### config.mk
export PLATFORM = asap7
export DESIGN_NAME = det_seq
export DESIGN_NICKNAME = d
export VERILOG_FILES = /design/src/rtl/det_seq.sv
export SDC_FILE = /design/constraint.sdc
export NUM_CORES = 1
export LEC_CHECK = 0
export BUFFER_PORTS_ARGS = -buffer_cell BUFx4_ASAP7_75t_R
export CORE_ASPECT_RATIO = 1.4
export CORE_MARGIN = 1
export CORE_UTILIZATION = 30
export CORNER = BC
export DETAILED_ROUTE_END_ITERATION = 12
export SYNTH_ARGS = -nofsm -noshare
export SYNTH_HDL_FRONTEND = slang
export SYNTH_SLANG_ARGS = --single-unit
export TNS_END_PERCENT = 50
### constraint.sdc
# times in ps, capacitances in fF
create_clock -name clk -period 2030 [get_ports clk]
set_clock_uncertainty 5 [all_clocks]
set_input_delay 203 -clock clk [delete_from_list [all_inputs] [get_ports clk]]
set_output_delay 203 -clock clk [all_outputs]
set_load 0.5 [all_outputs]
### src/rtl/det_seq.sv
// Sequential signed determinant for 2x2 or 3x3 matrices. One product term is
// accumulated per clock into a full-width accumulator, then narrowed on completion.
//
// state | meaning
// IDLE  | waiting for start; results hold their last value
// CALC  | accumulating one signed term per cycle, idx selects the term
module det_seq #(
    parameter int DW  = 8,
    parameter int SAT = 1
) (
    input  logic                clk,
    input  logic                rst_n,
    input  logic                start,
    input  logic                size3,
    input  logic [9*DW-1:0]     m,
    output logic                busy,
    output logic                done,
    output logic [DW-1:0]       det,
    output logic [3*DW+2:0]     det_full,
    output logic                ovf
);

    localparam int ACC_W = 3*DW+3;

    localparam logic [0:0] ST_IDLE = 1'b0;
    localparam logic [0:0] ST_CALC = 1'b1;

    logic [0:0]              state;
    logic [2:0]              idx;
    logic                    size3_q;
    logic [9*DW-1:0]         m_q;
    logic signed [ACC_W-1:0] acc;

    logic signed [DW-1:0]    a [9];
    logic signed [DW-1:0]    f0, f1, f2;
    logic                    neg;
    logic signed [ACC_W-1:0] e0, e1, e2, prod, term, sum;
    logic signed [ACC_W-1:0] max_v, min_v;
    logic                    last_term, ovf_nx;
    logic [DW-1:0]           det_nx;

    always_comb begin
        for (int i = 0; i < 9; i++) begin
            a[i] = m_q[(9-i)*DW-1 -: DW];
        end
    end

    // Term table: three positive diagonals first, then the three negative ones.
    always_comb begin
        f0  = '0;
        f1  = '0;
        f2  = '0;
        neg = 1'b0;
        if (size3_q) begin
            case (idx)
                3'd0: begin f0 = a[0]; f1 = a[4]; f2 = a[8]; end
                3'd1: begin f0 = a[1]; f1 = a[5]; f2 = a[6]; end
                3'd2: begin f0 = a[2]; f1 = a[3]; f2 = a[7]; end
                3'd3: begin f0 = a[2]; f1 = a[4]; f2 = a[6]; neg = 1'b1; end
                3'd4: begin f0 = a[0]; f1 = a[5]; f2 = a[7]; neg = 1'b1; end
                3'd5: begin f0 = a[1]; f1 = a[3]; f2 = a[8]; neg = 1'b1; end
                default: ;
            endcase
        end else begin
            case (idx)
                3'd0: begin f0 = a[0]; f1 = a[4]; end
                3'd1: begin f0 = a[1]; f1 = a[3]; neg = 1'b1; end
                default: ;
            endcase
        end
    end

    always_comb begin
        e0    = {{(ACC_W-DW){f0[DW-1]}}, f0};
        e1    = {{(ACC_W-DW){f1[DW-1]}}, f1};
        e2    = size3_q ? {{(ACC_W-DW){f2[DW-1]}}, f2} : {{(ACC_W-1){1'b0}}, 1'b1};
        prod  = e0 * e1 * e2;
        term  = neg ? -prod : prod;
        sum   = acc + term;
        max_v = {{(ACC_W-DW+1){1'b0}}, {(DW-1){1'b1}}};
        min_v = ~max_v;
        last_term = size3_q ? (idx == 3'd5) : (idx == 3'd1);
        ovf_nx    = (sum > max_v) || (sum < min_v);
        if ((SAT != 0) && ovf_nx) begin
            det_nx = sum[ACC_W-1] ? {1'b1, {(DW-1){1'b0}}} : {1'b0, {(DW-1){1'b1}}};
        end else begin
            det_nx = sum[DW-1:0];
        end
    end

    always_ff @(posedge clk or negedge rst_n) begin
        if (!rst_n) begin
            state    <= ST_IDLE;
            idx      <= '0;
            size3_q  <= 1'b0;
            m_q      <= '0;
            acc      <= '0;
            done     <= 1'b0;
            det      <= '0;
            det_full <= '0;
            ovf      <= 1'b0;
        end else begin
            done <= 1'b0;
            case (state)
                ST_IDLE: begin
                    if (start) begin
                        m_q     <= m;
                        size3_q <= size3;
                        acc     <= '0;
                        idx     <= '0;
                        state   <= ST_CALC;
                    end
                end
                ST_CALC: begin
                    acc <= sum;
                    if (last_term) begin
                        state    <= ST_IDLE;
                        idx      <= '0;
                        det_full <= sum;
                        det      <= det_nx;
                        ovf      <= ovf_nx;
                        done     <= 1'b1;
                    end else begin
                        idx <= idx + 3'd1;
                    end
                end
                default: state <= ST_IDLE;
            endcase
        end
    end

    assign busy = (state == ST_CALC);

endmodule

==> results of run 1 <==
layer usage:
layer | GRT usage, % | routed length [um] | vias to the layer above
M1 | - | - | 7315
M2 | 14.9 | 2150 | 11100
M3 | 15.3 | 3210 | 738
M4 | 1.28 | 368 | 53
M5 | 1.13 | 82 | 2
M6 | 0 | 0 | 2
M7 | 0 | 6 | -
metrics by stage:
stage / util, % / setup slack [ps] / cells
floorplan: - / 544 / 2393
global placement: 32.4 / 375 / 2750
detailed placement: 32.4 / 356 / 2750
CTS: 33.2 / 348 / 2782
global route: 33.2 / 290 / 2782
finish: 33.2 / 339 / 2782
critical path: cells and delay by family (launching register included):
family	cells	cell delay, ps
xor+xnor	6	187
simple gates	14	377
buf+inv	9	192
flops	1	115
compound gates	7	210
fa+ha+maj	16	569
final cells by class:
type	count	share of cell area [%]
Sequential cell	141	17.4
Timing Repair Buffer	119	3.92
Tap cell	333	3.16
Multi-Input combinational cell	1672	66.2
Inverter	344	4.94
Clock inverter	10	0.294
Clock buffer	22	2.05
Tie cell	141	2.01
cell usage in the layout (no fill, tap or decap), types with 43 or more instances in the layout:
master / instances
DFFASRHQNx1: 141
TIEHIx1: 141
NOR2x1: 164
XOR2x2: 62
INVx1: 338
BUFx4: 113
MAJx2: 74
FAx1: 164
AND3x1: 61
OR3x1: 65
OR2x2: 43
AND2x2: 191
NAND2x1: 96
XNOR2x2: 167
AO21x1: 203
cell families (layout without fill, tap and decap cells):
group	Yosys count	after routing	share of synthesized area (%)
AO/OA/AOI/OAI	466	466	19.5
XOR/XNOR	234	234	13.4
adder cells (fa/ha/maj)	238	238	15.4
buffers and inverters	439	495	8.14
flip-flops	141	141	19.1
other	1	141	0.0156
AND/OR/NAND/NOR	734	734	24.4
cell usage after synthesis (all sizes together), types with 15 or more instances:
cell type	count
OA211	35
OAI22	15
DFFASRHQN	141
AO21	206
XNOR2	169
AOI21	22
NAND2	96
OR4	38
BUF	95
AND3	65
OAI21	32
MAJ	74
NOR2	164
OR3	68
AO22	19
INV	344
AND4	24
OR2	43
OA21	42
AND2	192
XOR2	65
FA	164
AO32	15
registers in the layout, indices dropped and copies added, names as in the netlist:
name,count
busy,1
idx,3
done,1
size3_q,1
ovf,1
det,8
acc,27
a,72
det_full,27
final timing paths:
kind,end,startpoint,cells after the start,slack [ps]
worst max-delay path,det[1]$_DFFE_PN0P_,idx[1]$_DFFE_PN0P_,52,339
worst min-delay path,det[7]$_DFFE_PN0P_,det[7]$_DFFE_PN0P_,1,33
worst max register to register,det[1]$_DFFE_PN0P_,idx[1]$_DFFE_PN0P_,52,339
worst min register to register,det[7]$_DFFE_PN0P_,det[7]$_DFFE_PN0P_,1,33
max in group asynchronous,det_full[22]$_DFFE_PN0P_,rst_n,2,1724
min in group asynchronous,a[69]$_DFFE_PN0P_,rst_n,1,161
==> results by group, run 1 <==
Outcome
  – Outcome: complete, no violations

Finish
  – Syn-to-layout area delta: 9.86%
  – Final Instance Area: 307 um2
  – FF/Latch Area: 53.5 um2
  – Share of cells above drive strength 1: 34.2%
  – Fill cells: around 4400
  – N_diodes: 0
  – Final nets: 2676
  – Area of the multi-input gates: 204 um2

Clock network
  – H-tree depth: 4
  – TritonCTS Buffers: 17
  – Post-CTS Setup Inserts: 0
  – Hold-fix buffers, CTS: 0
  – Clk root buf: BUFx8
  – Clk sinks: 141
  – Clk pin slew, worst setup/hold paths: 10 ps
  – Post_cts resized: 0
  – Worst-Skew Late Latency: 64 ps
  – CTS tree: done
  – Maximum root-to-sink buffer count: 2

Logic synthesis
  – Synth area leader: DFFASRHQNx1
  – Cell area after synthesis: 280 um2
  – Synth Warn #: 1
  – Top FF cell, synth: DFFASRHQNx1
  – Synth Register Bits: 141
  – Yosys cell types: 56
  – Mean Syn Cell Area: 0.124 um2
  – Ys async rst share: 100%
  – Sequential element share of the synthesized area: 19.1%
  – Top-area cell type share of the netlist area: 19.1%
  – Synth Instances: 2253
  – Area contributors post-synth: DFFASRHQNx1, FAx1, XNOR2x2, AO21x1, AND2x2

Timing
  – Final setup viols: 0
  – Fin Setup TNS: 0 ps
  – Hold slack: ~33 ps
  – Final worst path period need: 1691 ps
  – Fin crit share: 83.3%
  – Final slew viol count: 0
  – Slew margin rel.: 18.7%
  – Final hold vios: 0
  – Worst Tran Pin Value: around 260 ps
  – Fmax: between 0.5 and 0.6 GHz
  – RSZ-0062 raised after global routing: false

Place
  – Final Wtd Congestion: between 0.5 and 0.6
  – DP HPWL: 4.84 mm
  – Area post-placement: 300 um2
  – IO buf count: approximately 110

Critical path
  – Crit-path most repeated cell: FAx1
  – Critical Path RT: 2078 ps
  – Worst setup SP type: register
  – Arrival @ worst endpoint: ~1700 ps
  – Max stage delay on crit path: 115 ps
  – CP endpoint kind: register
  – Critical path's slowest cell: DFFASRHQNx1
  – Worst Path Max Fanout: 31
  – CP Class: reg -> reg

Routing
  – Drt total wl: 5.82 mm
  – Mean number of vias per cell: 6.89
  – Antenna Nets Post-Route: 0
  – Via count: 19200
  – Iteration count of the initial detailed-routing pass: 6
  – Drt initial violations: 464
  – Post-route DRC: 0
  – Mean routed wirelength per cell: 2.09 um

Global route
  – Vias in the first global route: 18200
  – Total GRT Usage: 6.78%
  – First-pass GRT wire length: 9.34 mm
  – Gr ovfl total: 0
  – Largest net degree at the start of global routing: 103

Floorplanning
  – Die X: 27.8 um
  – Ports: 114
  – Die H: 38.1 um
  – Core area: around 900 um2
  – FP Rows: approximately 130
  – Die footprint: 0.00106 mm2
  – Initial Util: 30.2%

Hold path
  – Hold Path Class: reg -> reg

Flow run
  – Max Cap Viol: 0
Power of run 1 is left out: the tool's default activity adds up to more than one toggle a clock period on the data nets, which glitch-free logic cannot reach.
==> inputs of run 2 (changes only) <==
--- a/config.mk
+++ b/config.mk
@@ -5,6 +5,7 @@
 export SDC_FILE = /design/constraint.sdc
 export NUM_CORES = 1
 export LEC_CHECK = 0
+export ABC_AREA = 1
 export BUFFER_PORTS_ARGS = -buffer_cell BUFx4_ASAP7_75t_R
 export CORE_ASPECT_RATIO = 1.4
 export CORE_MARGIN = 1
==> constraint.sdc (replaced) <==
# times in ps, capacitances in fF
create_clock -name clk -period 1590 [get_ports clk]
set_clock_uncertainty 5 [all_clocks]
set_input_delay 159 -clock clk [delete_from_list [all_inputs] [get_ports clk]]
set_output_delay 159 -clock clk [all_outputs]
set_load 0.5 [all_outputs]
==> run 2 against run 1 <==
Final cell count up 7.5%. Wire length shrank 7.3%. Clock-buffer cell count down 5. Sequential share of layout area is 0.56 points lower. Fmax is 15% higher. Design area rose by 3.3%. Utilization rose by 0.49 points. Hold slack gained 5.0 ps. Setup slack got worse by 220 ps. Global-route usage decreased by 0.51 points. First-iteration DRC count fell by 9.1%. Largest cell class unchanged. Highest routed layer is now M5.
==> results by group, run 2 <==
Logic synthesis
  – Main combinational cell family by area after synthesis: simple AND/OR/NAND/NOR gates
  – Synth Warn #: 1
  – Synth area leader: DFFASRHQNx1
  – Most frequent cell after synthesis: INVx1
  – Compound-Gate Fraction of Synth Area: approximately a fifth
  – Area contributors post-synth: DFFASRHQNx1, FAx1, NOR2x1, XOR2x2, INVx1
  – Top-area cell type share of the netlist area: approximately a fifth
  – Cell area after synthesis: 286 um2
  – Top FF cell, synth: DFFASRHQNx1
  – Adder-cell share of the synthesized area: 12.5%
  – Xor/xnor share of the synthesized area: around 11%
  – Yosys cell types: 45
  – Synth Register Bits: roughly 140
  – Synth Instances: 2429
  – Post-synthesis simple-gate area fraction: 27.8%
  – Sequential element share of the synthesized area: 18.7%
  – Ys async rst share: 100%
  – Mean Syn Cell Area: 0.118 um2
  – Post-synth top cells: INVx1, NOR2x1, NAND2x1

Routing
  – Drt initial violations: 422
  – Via count: 18700
  – Mean number of vias per cell: about 6.2
  – Drt total wl: 5.39 mm
  – Mean routed wirelength per cell: about 1.8 um
  – Post-route DRC: 0
  – Antenna Nets Post-Route: 0
  – Iteration count of the initial detailed-routing pass: 5

Timing
  – Fmax: about 0.68 GHz
  – Hold slack: 38.5 ps
  – Fin crit share: ~93%
  – RSZ-0062 raised after global routing: false
  – Final slew viol count: 0
  – Final worst path period need: 1473 ps
  – Final setup viols: 0
  – Slew margin rel.: 37.3%
  – Fin Setup TNS: 0 ps
  – Worst Tran Pin Value: roughly 200 ps
  – Final hold vios: 0

Critical path
  – Critical path's slowest cell: DFFASRHQNx1
  – Arrival @ worst endpoint: 1515 ps
  – R2R setup slack: 117 ps
  – CP Class: reg -> reg
  – CP endpoint kind: register
  – Worst setup SP type: register
  – Critical Path Source: idx[2]$_DFFE_PN0P_
  – Crit-path most repeated cell: INVx1
  – Max stage delay on crit path: 88 ps
  – R2r startpoint: idx[2]$_DFFE_PN0P_
  – Critical Path RT: 1633 ps
  – Worst Path Max Fanout: 14

Clock network
  – Hold-fix buffers, CTS: 0
  – Post-CTS Setup Inserts: 0
  – Worst-Skew Late Latency: 69 ps
  – Clk sinks: between 100 and 150
  – Clk pin slew, worst setup/hold paths: 13 ps
  – Clk root buf: BUFx8
  – H-tree depth: 4
  – CTS tree: done
  – Maximum root-to-sink buffer count: 2
  – Post_cts resized: 0
  – TritonCTS Buffers: 17

Place
  – DP HPWL: about 4.6 mm
  – DP Cell Count: 2958
  – IO buf count: 113
  – Final Wtd Congestion: around 0.57

Hold path
  – Hold_sp: det_full[26]$_DFFE_PN0P_
  – Hold Path Class: reg -> reg

Global route
  – M3 GRT Util: roughly 14%
  – Gr ovfl total: 0
  – Gr busiest metal: M3
  – Largest net degree at the start of global routing: 87
  – Vias in the first global route: roughly 18000
  – M4 Use GR: about 1.1%
  – First-pass GRT wire length: roughly 9.0 mm
  – Total GRT Usage: 6.27%
  – M2 Resource Use GR: 13.7%

Finish
  – N_diodes: 0
  – Syn-to-layout area delta: 11.1%
  – Max reg flops: 72
  – FF/Latch Area: 53.5 um2
  – Share of cells above drive strength 1: 23.5%
  – Area of the multi-input gates: approximately 200 um2
  – Most frequent cells in the layout: INVx1, NOR2x1, NAND2x1
  – Fin cells: ~3000
  – Fill cells: 4551
  – Most common cell after layout, fill and taps aside: INVx1
  – Final nets: 2881

Floorplanning
  – Initial Util: 30.3%
  – FP Rows: 134
  – Ports: 114
  – Die H: 38.5 um
  – Core area: about 940 um2
  – Die X: 28.1 um
  – Die footprint: 0.00108 mm2

Outcome
  – Outcome: complete, no violations

Flow run
  – Max Cap Viol: 0
-- run 2: cell count changes in the layout (fill, tap and decap cells not counted), sizes merged, moves of 57 or more --
| cell | change |
|---|---|
| NOR2 | +172 |
| INV | +141 |
| XNOR2 | -139 |
| AOI21 | +129 |
| NAND2 | +114 |
| OAI21 | +105 |
| XOR2 | +98 |
| OR3 | -67 |
| MAJ | -57 |
-- run 2: per-layer routing --
metal | routed length (um) | vias up
M1 | - | 7442
M2 | 2040 | 10600
M7 | 0 | -
M6 | 0 | 0
M3 | 2980 | 580
M5 | 80 | 0
M4 | 283 | 60
-- run 2: critical path, delay by kind of cell (launching register included) --
kind            cells  cell delay, ps
compound gates     19             334
xor+xnor            2              61
fa+ha+maj          10             356
buf+inv            17             250
flops               1              88
simple gates       19             345
-- run 2: path summary, 6_finish.rpt --
check	end	depth (start not counted)
max	det[2]$_DFFE_PN0P_	67
min	det_full[26]$_DFFE_PN0P_	1
max reg2reg	det[2]$_DFFE_PN0P_	67
min reg2reg	det_full[26]$_DFFE_PN0P_	1
max in group asynchronous	a[60]$_DFFE_PN0P_	2
min in group asynchronous	acc[19]$_DFFE_PN0P_	1
-- run 2: logic make-up after synthesis --
kind of cell | after synthesis
xor gates and xnor gates | 193
DFF | 141
buffers and inverters | 557
other | 1
AOI/OAI and AO/OA | 537
adders and majority gates | 181
and+or+nand+nor | 819
-- run 2: final cells by class --
| cell class | instances | share of cell area, % |
|---|---|---|
| multi-input cells | 1730 | 64.6 |
| flip-flops and latches | 141 | 16.8 |
| inverters | 490 | 6.84 |
| repair buffers | 120 | 3.83 |
| well taps | 336 | 3.09 |
| tie cells | 141 | 1.94 |
| clock buffers | 17 | 1.67 |
| clock inverters | 15 | 1.22 |
-- run 2: per-stage QoR --
step | utilization [%] | worst slack, ps | instance area (um2)
2_1_floorplan | - | 251 | 292
3_3_place_gp | 32.7 | 122 | 308
3_5_place_dp | 32.7 | 117 | 308
4_1_cts | 33.7 | 111 | 317
5_1_grt | 33.7 | 39.3 | 317
6_report | 33.7 | 117 | 317
Power of run 2 is left out for the same reason.
==> inputs of run 3 (changes only) <==
--- a/config.mk
+++ b/config.mk
@@ -11,6 +11,7 @@
 export CORE_MARGIN = 1
 export CORE_UTILIZATION = 30
 export CORNER = BC
+export CTS_BUF_LIST = BUFx2_ASAP7_75t_R
 export DETAILED_ROUTE_END_ITERATION = 12
 export SYNTH_ARGS = -nofsm -noshare
 export SYNTH_HDL_FRONTEND = slang
==> run 3 against run 2 <==
Register-to-register slack worse by 8 ps. Critical path depth stayed put. First-iteration DRC count is 1.4% higher. Global-route usage about the same. Critical path type unchanged. Highest routed layer unchanged. Hold slack worse by 0.97 ps. Wire length is the same. Via count increased by 0.13%. Sequential share of layout area is 0.22 points higher.
==> results by group, run 3 (synthesis results as in run 2) <==
Place
  – DP Cell Count: 2958
  – IO buf count: 113
  – DP HPWL: 4.61 mm
  – Area post-placement: ~310 um2
  – Final Wtd Congestion: 0.570

Finish
  – Fin cells: 2990
  – Syn-to-layout area delta: 9.71%
  – Max reg flops: 72
  – Final nets: 2881
  – Most common cell after layout, fill and taps aside: INVx1
  – Most frequent cells in the layout: INVx1, NOR2x1, NAND2x1
  – Area of the multi-input gates: 205 um2
  – Fill cells: about 4600
  – Final Instance Area: 313 um2
  – N_diodes: 0
  – Share of cells above drive strength 1: 23.5%
  – FF/Latch Area: about 53 um2

Timing
  – RSZ-0062 raised after global routing: false
  – Hold slack: 37.5 ps
  – Final worst path period need: 1480 ps
  – Final hold vios: 0
  – Worst Tran Pin Value: 187 ps
  – Fin Setup TNS: 0 ps
  – Fin crit share: 93.1%
  – Slew margin rel.: 41.6%
  – Final slew viol count: 0
  – Fmax: 0.676 GHz
  – Final setup viols: 0

Critical path
  – Crit-path most repeated cell: INVx1
  – Worst setup SP type: register
  – Critical path's slowest cell: DFFASRHQNx1
  – Buf+Inv Stages, Crit Path: 17
  – CP Class: reg -> reg
  – Critical Path RT: 1642 ps
  – Max stage delay on crit path: 94 ps
  – Arrival @ worst endpoint: 1532 ps
  – Worst Path Max Fanout: 14
  – Worst path top cell family by delay: adder cells
  – CP endpoint kind: register

Floorplanning
  – Die H: 38.5 um
  – Initial Util: 30.3%
  – FP Rows: 134
  – Die footprint: 0.00108 mm2
  – Core area: 942 um2
  – Ports: 114
  – Die X: between 20 and 30 um

Routing
  – DR WL M3: 2.99 mm
  – M4 wire len: 276 um
  – Drt total wl: around 5.4 mm
  – Mean routed wirelength per cell: 1.80 um
  – Antenna Nets Post-Route: 0
  – Post-route DRC: 0
  – Iteration count of the initial detailed-routing pass: 5
  – Drt initial violations: 428
  – Via count: 18700
  – Mean number of vias per cell: 6.25
  – Top sig layer: M5
  – M2 wire length: 2.06 mm

Flow run
  – Max Cap Viol: 0

Clock network
  – Post_cts resized: 0
  – Post-CTS Setup Inserts: 0
  – CTS tree: done
  – Clk pin slew, worst setup/hold paths: 41 ps
  – Clk sinks: roughly 140
  – Worst-Skew Late Latency: approximately 76 ps
  – TritonCTS Buffers: 17
  – H-tree depth: 4
  – Clk root buf: BUFx2
  – Maximum root-to-sink buffer count: 2
  – Hold-fix buffers, CTS: 0

Hold path
  – Hold Path Class: reg -> reg

Outcome
  – Outcome: complete, no violations

Global route
  – Total GRT Usage: 6.26%
  – Gr ovfl total: 0
  – First-pass GRT wire length: between 8 and 9 mm
  – Vias in the first global route: ~18000
  – Largest net degree at the start of global routing: 87
run 3: cell count changes in the layout (fill, tap and decap cells not counted):
cell     delta
BUFx2      +17
BUFx16f    -16
BUFx8       -1
run 3: routing by layer:
layer	up-vias	GRT usage [%]
M1	7442	-
M2	10700	13.7
M3	543	14.1
M4	49	1.26
M5	0	0.956
M6	0	0
M7	-	0
run 3: per-stage QoR:
step | setup WS (ps) | utilization [%]
after floorplan | 251 | -
after global placement | 122 | 32.7
after detailed placement | 117 | 32.7
after CTS | 108 | 33.3
after global routing | 33.3 | 33.3
final | 110 | 33.3
run 3: final cells by class:
class                   instances  share of cell area, %
multi-input cells            1730                   65.4
flip-flops and latches        141                   17.1
inverters                     490                   6.93
repair buffers                120                   3.88
well taps                     336                   3.13
tie cells                     141                   1.97
clock inverters                15                   1.23
clock buffers                  17                  0.395
run 3: worst paths after layout:
kind	from	endpoint	slack [ps]	depth (start not counted)
max in group asynchronous	rst_n	a[60]$_DFFE_PN0P_	1379	2
min in group asynchronous	rst_n	acc[19]$_DFFE_PN0P_	79	1
worst max register to register	idx[2]$_DFFE_PN0P_	det[2]$_DFFE_PN0P_	110	67
worst min register to register	det_full[26]$_DFFE_PN0P_	det_full[26]$_DFFE_PN0P_	38	1
worst max-delay path	idx[2]$_DFFE_PN0P_	det[2]$_DFFE_PN0P_	110	67
worst min-delay path	det_full[26]$_DFFE_PN0P_	det_full[26]$_DFFE_PN0P_	38	1
Power of run 3 is left out for the same reason.
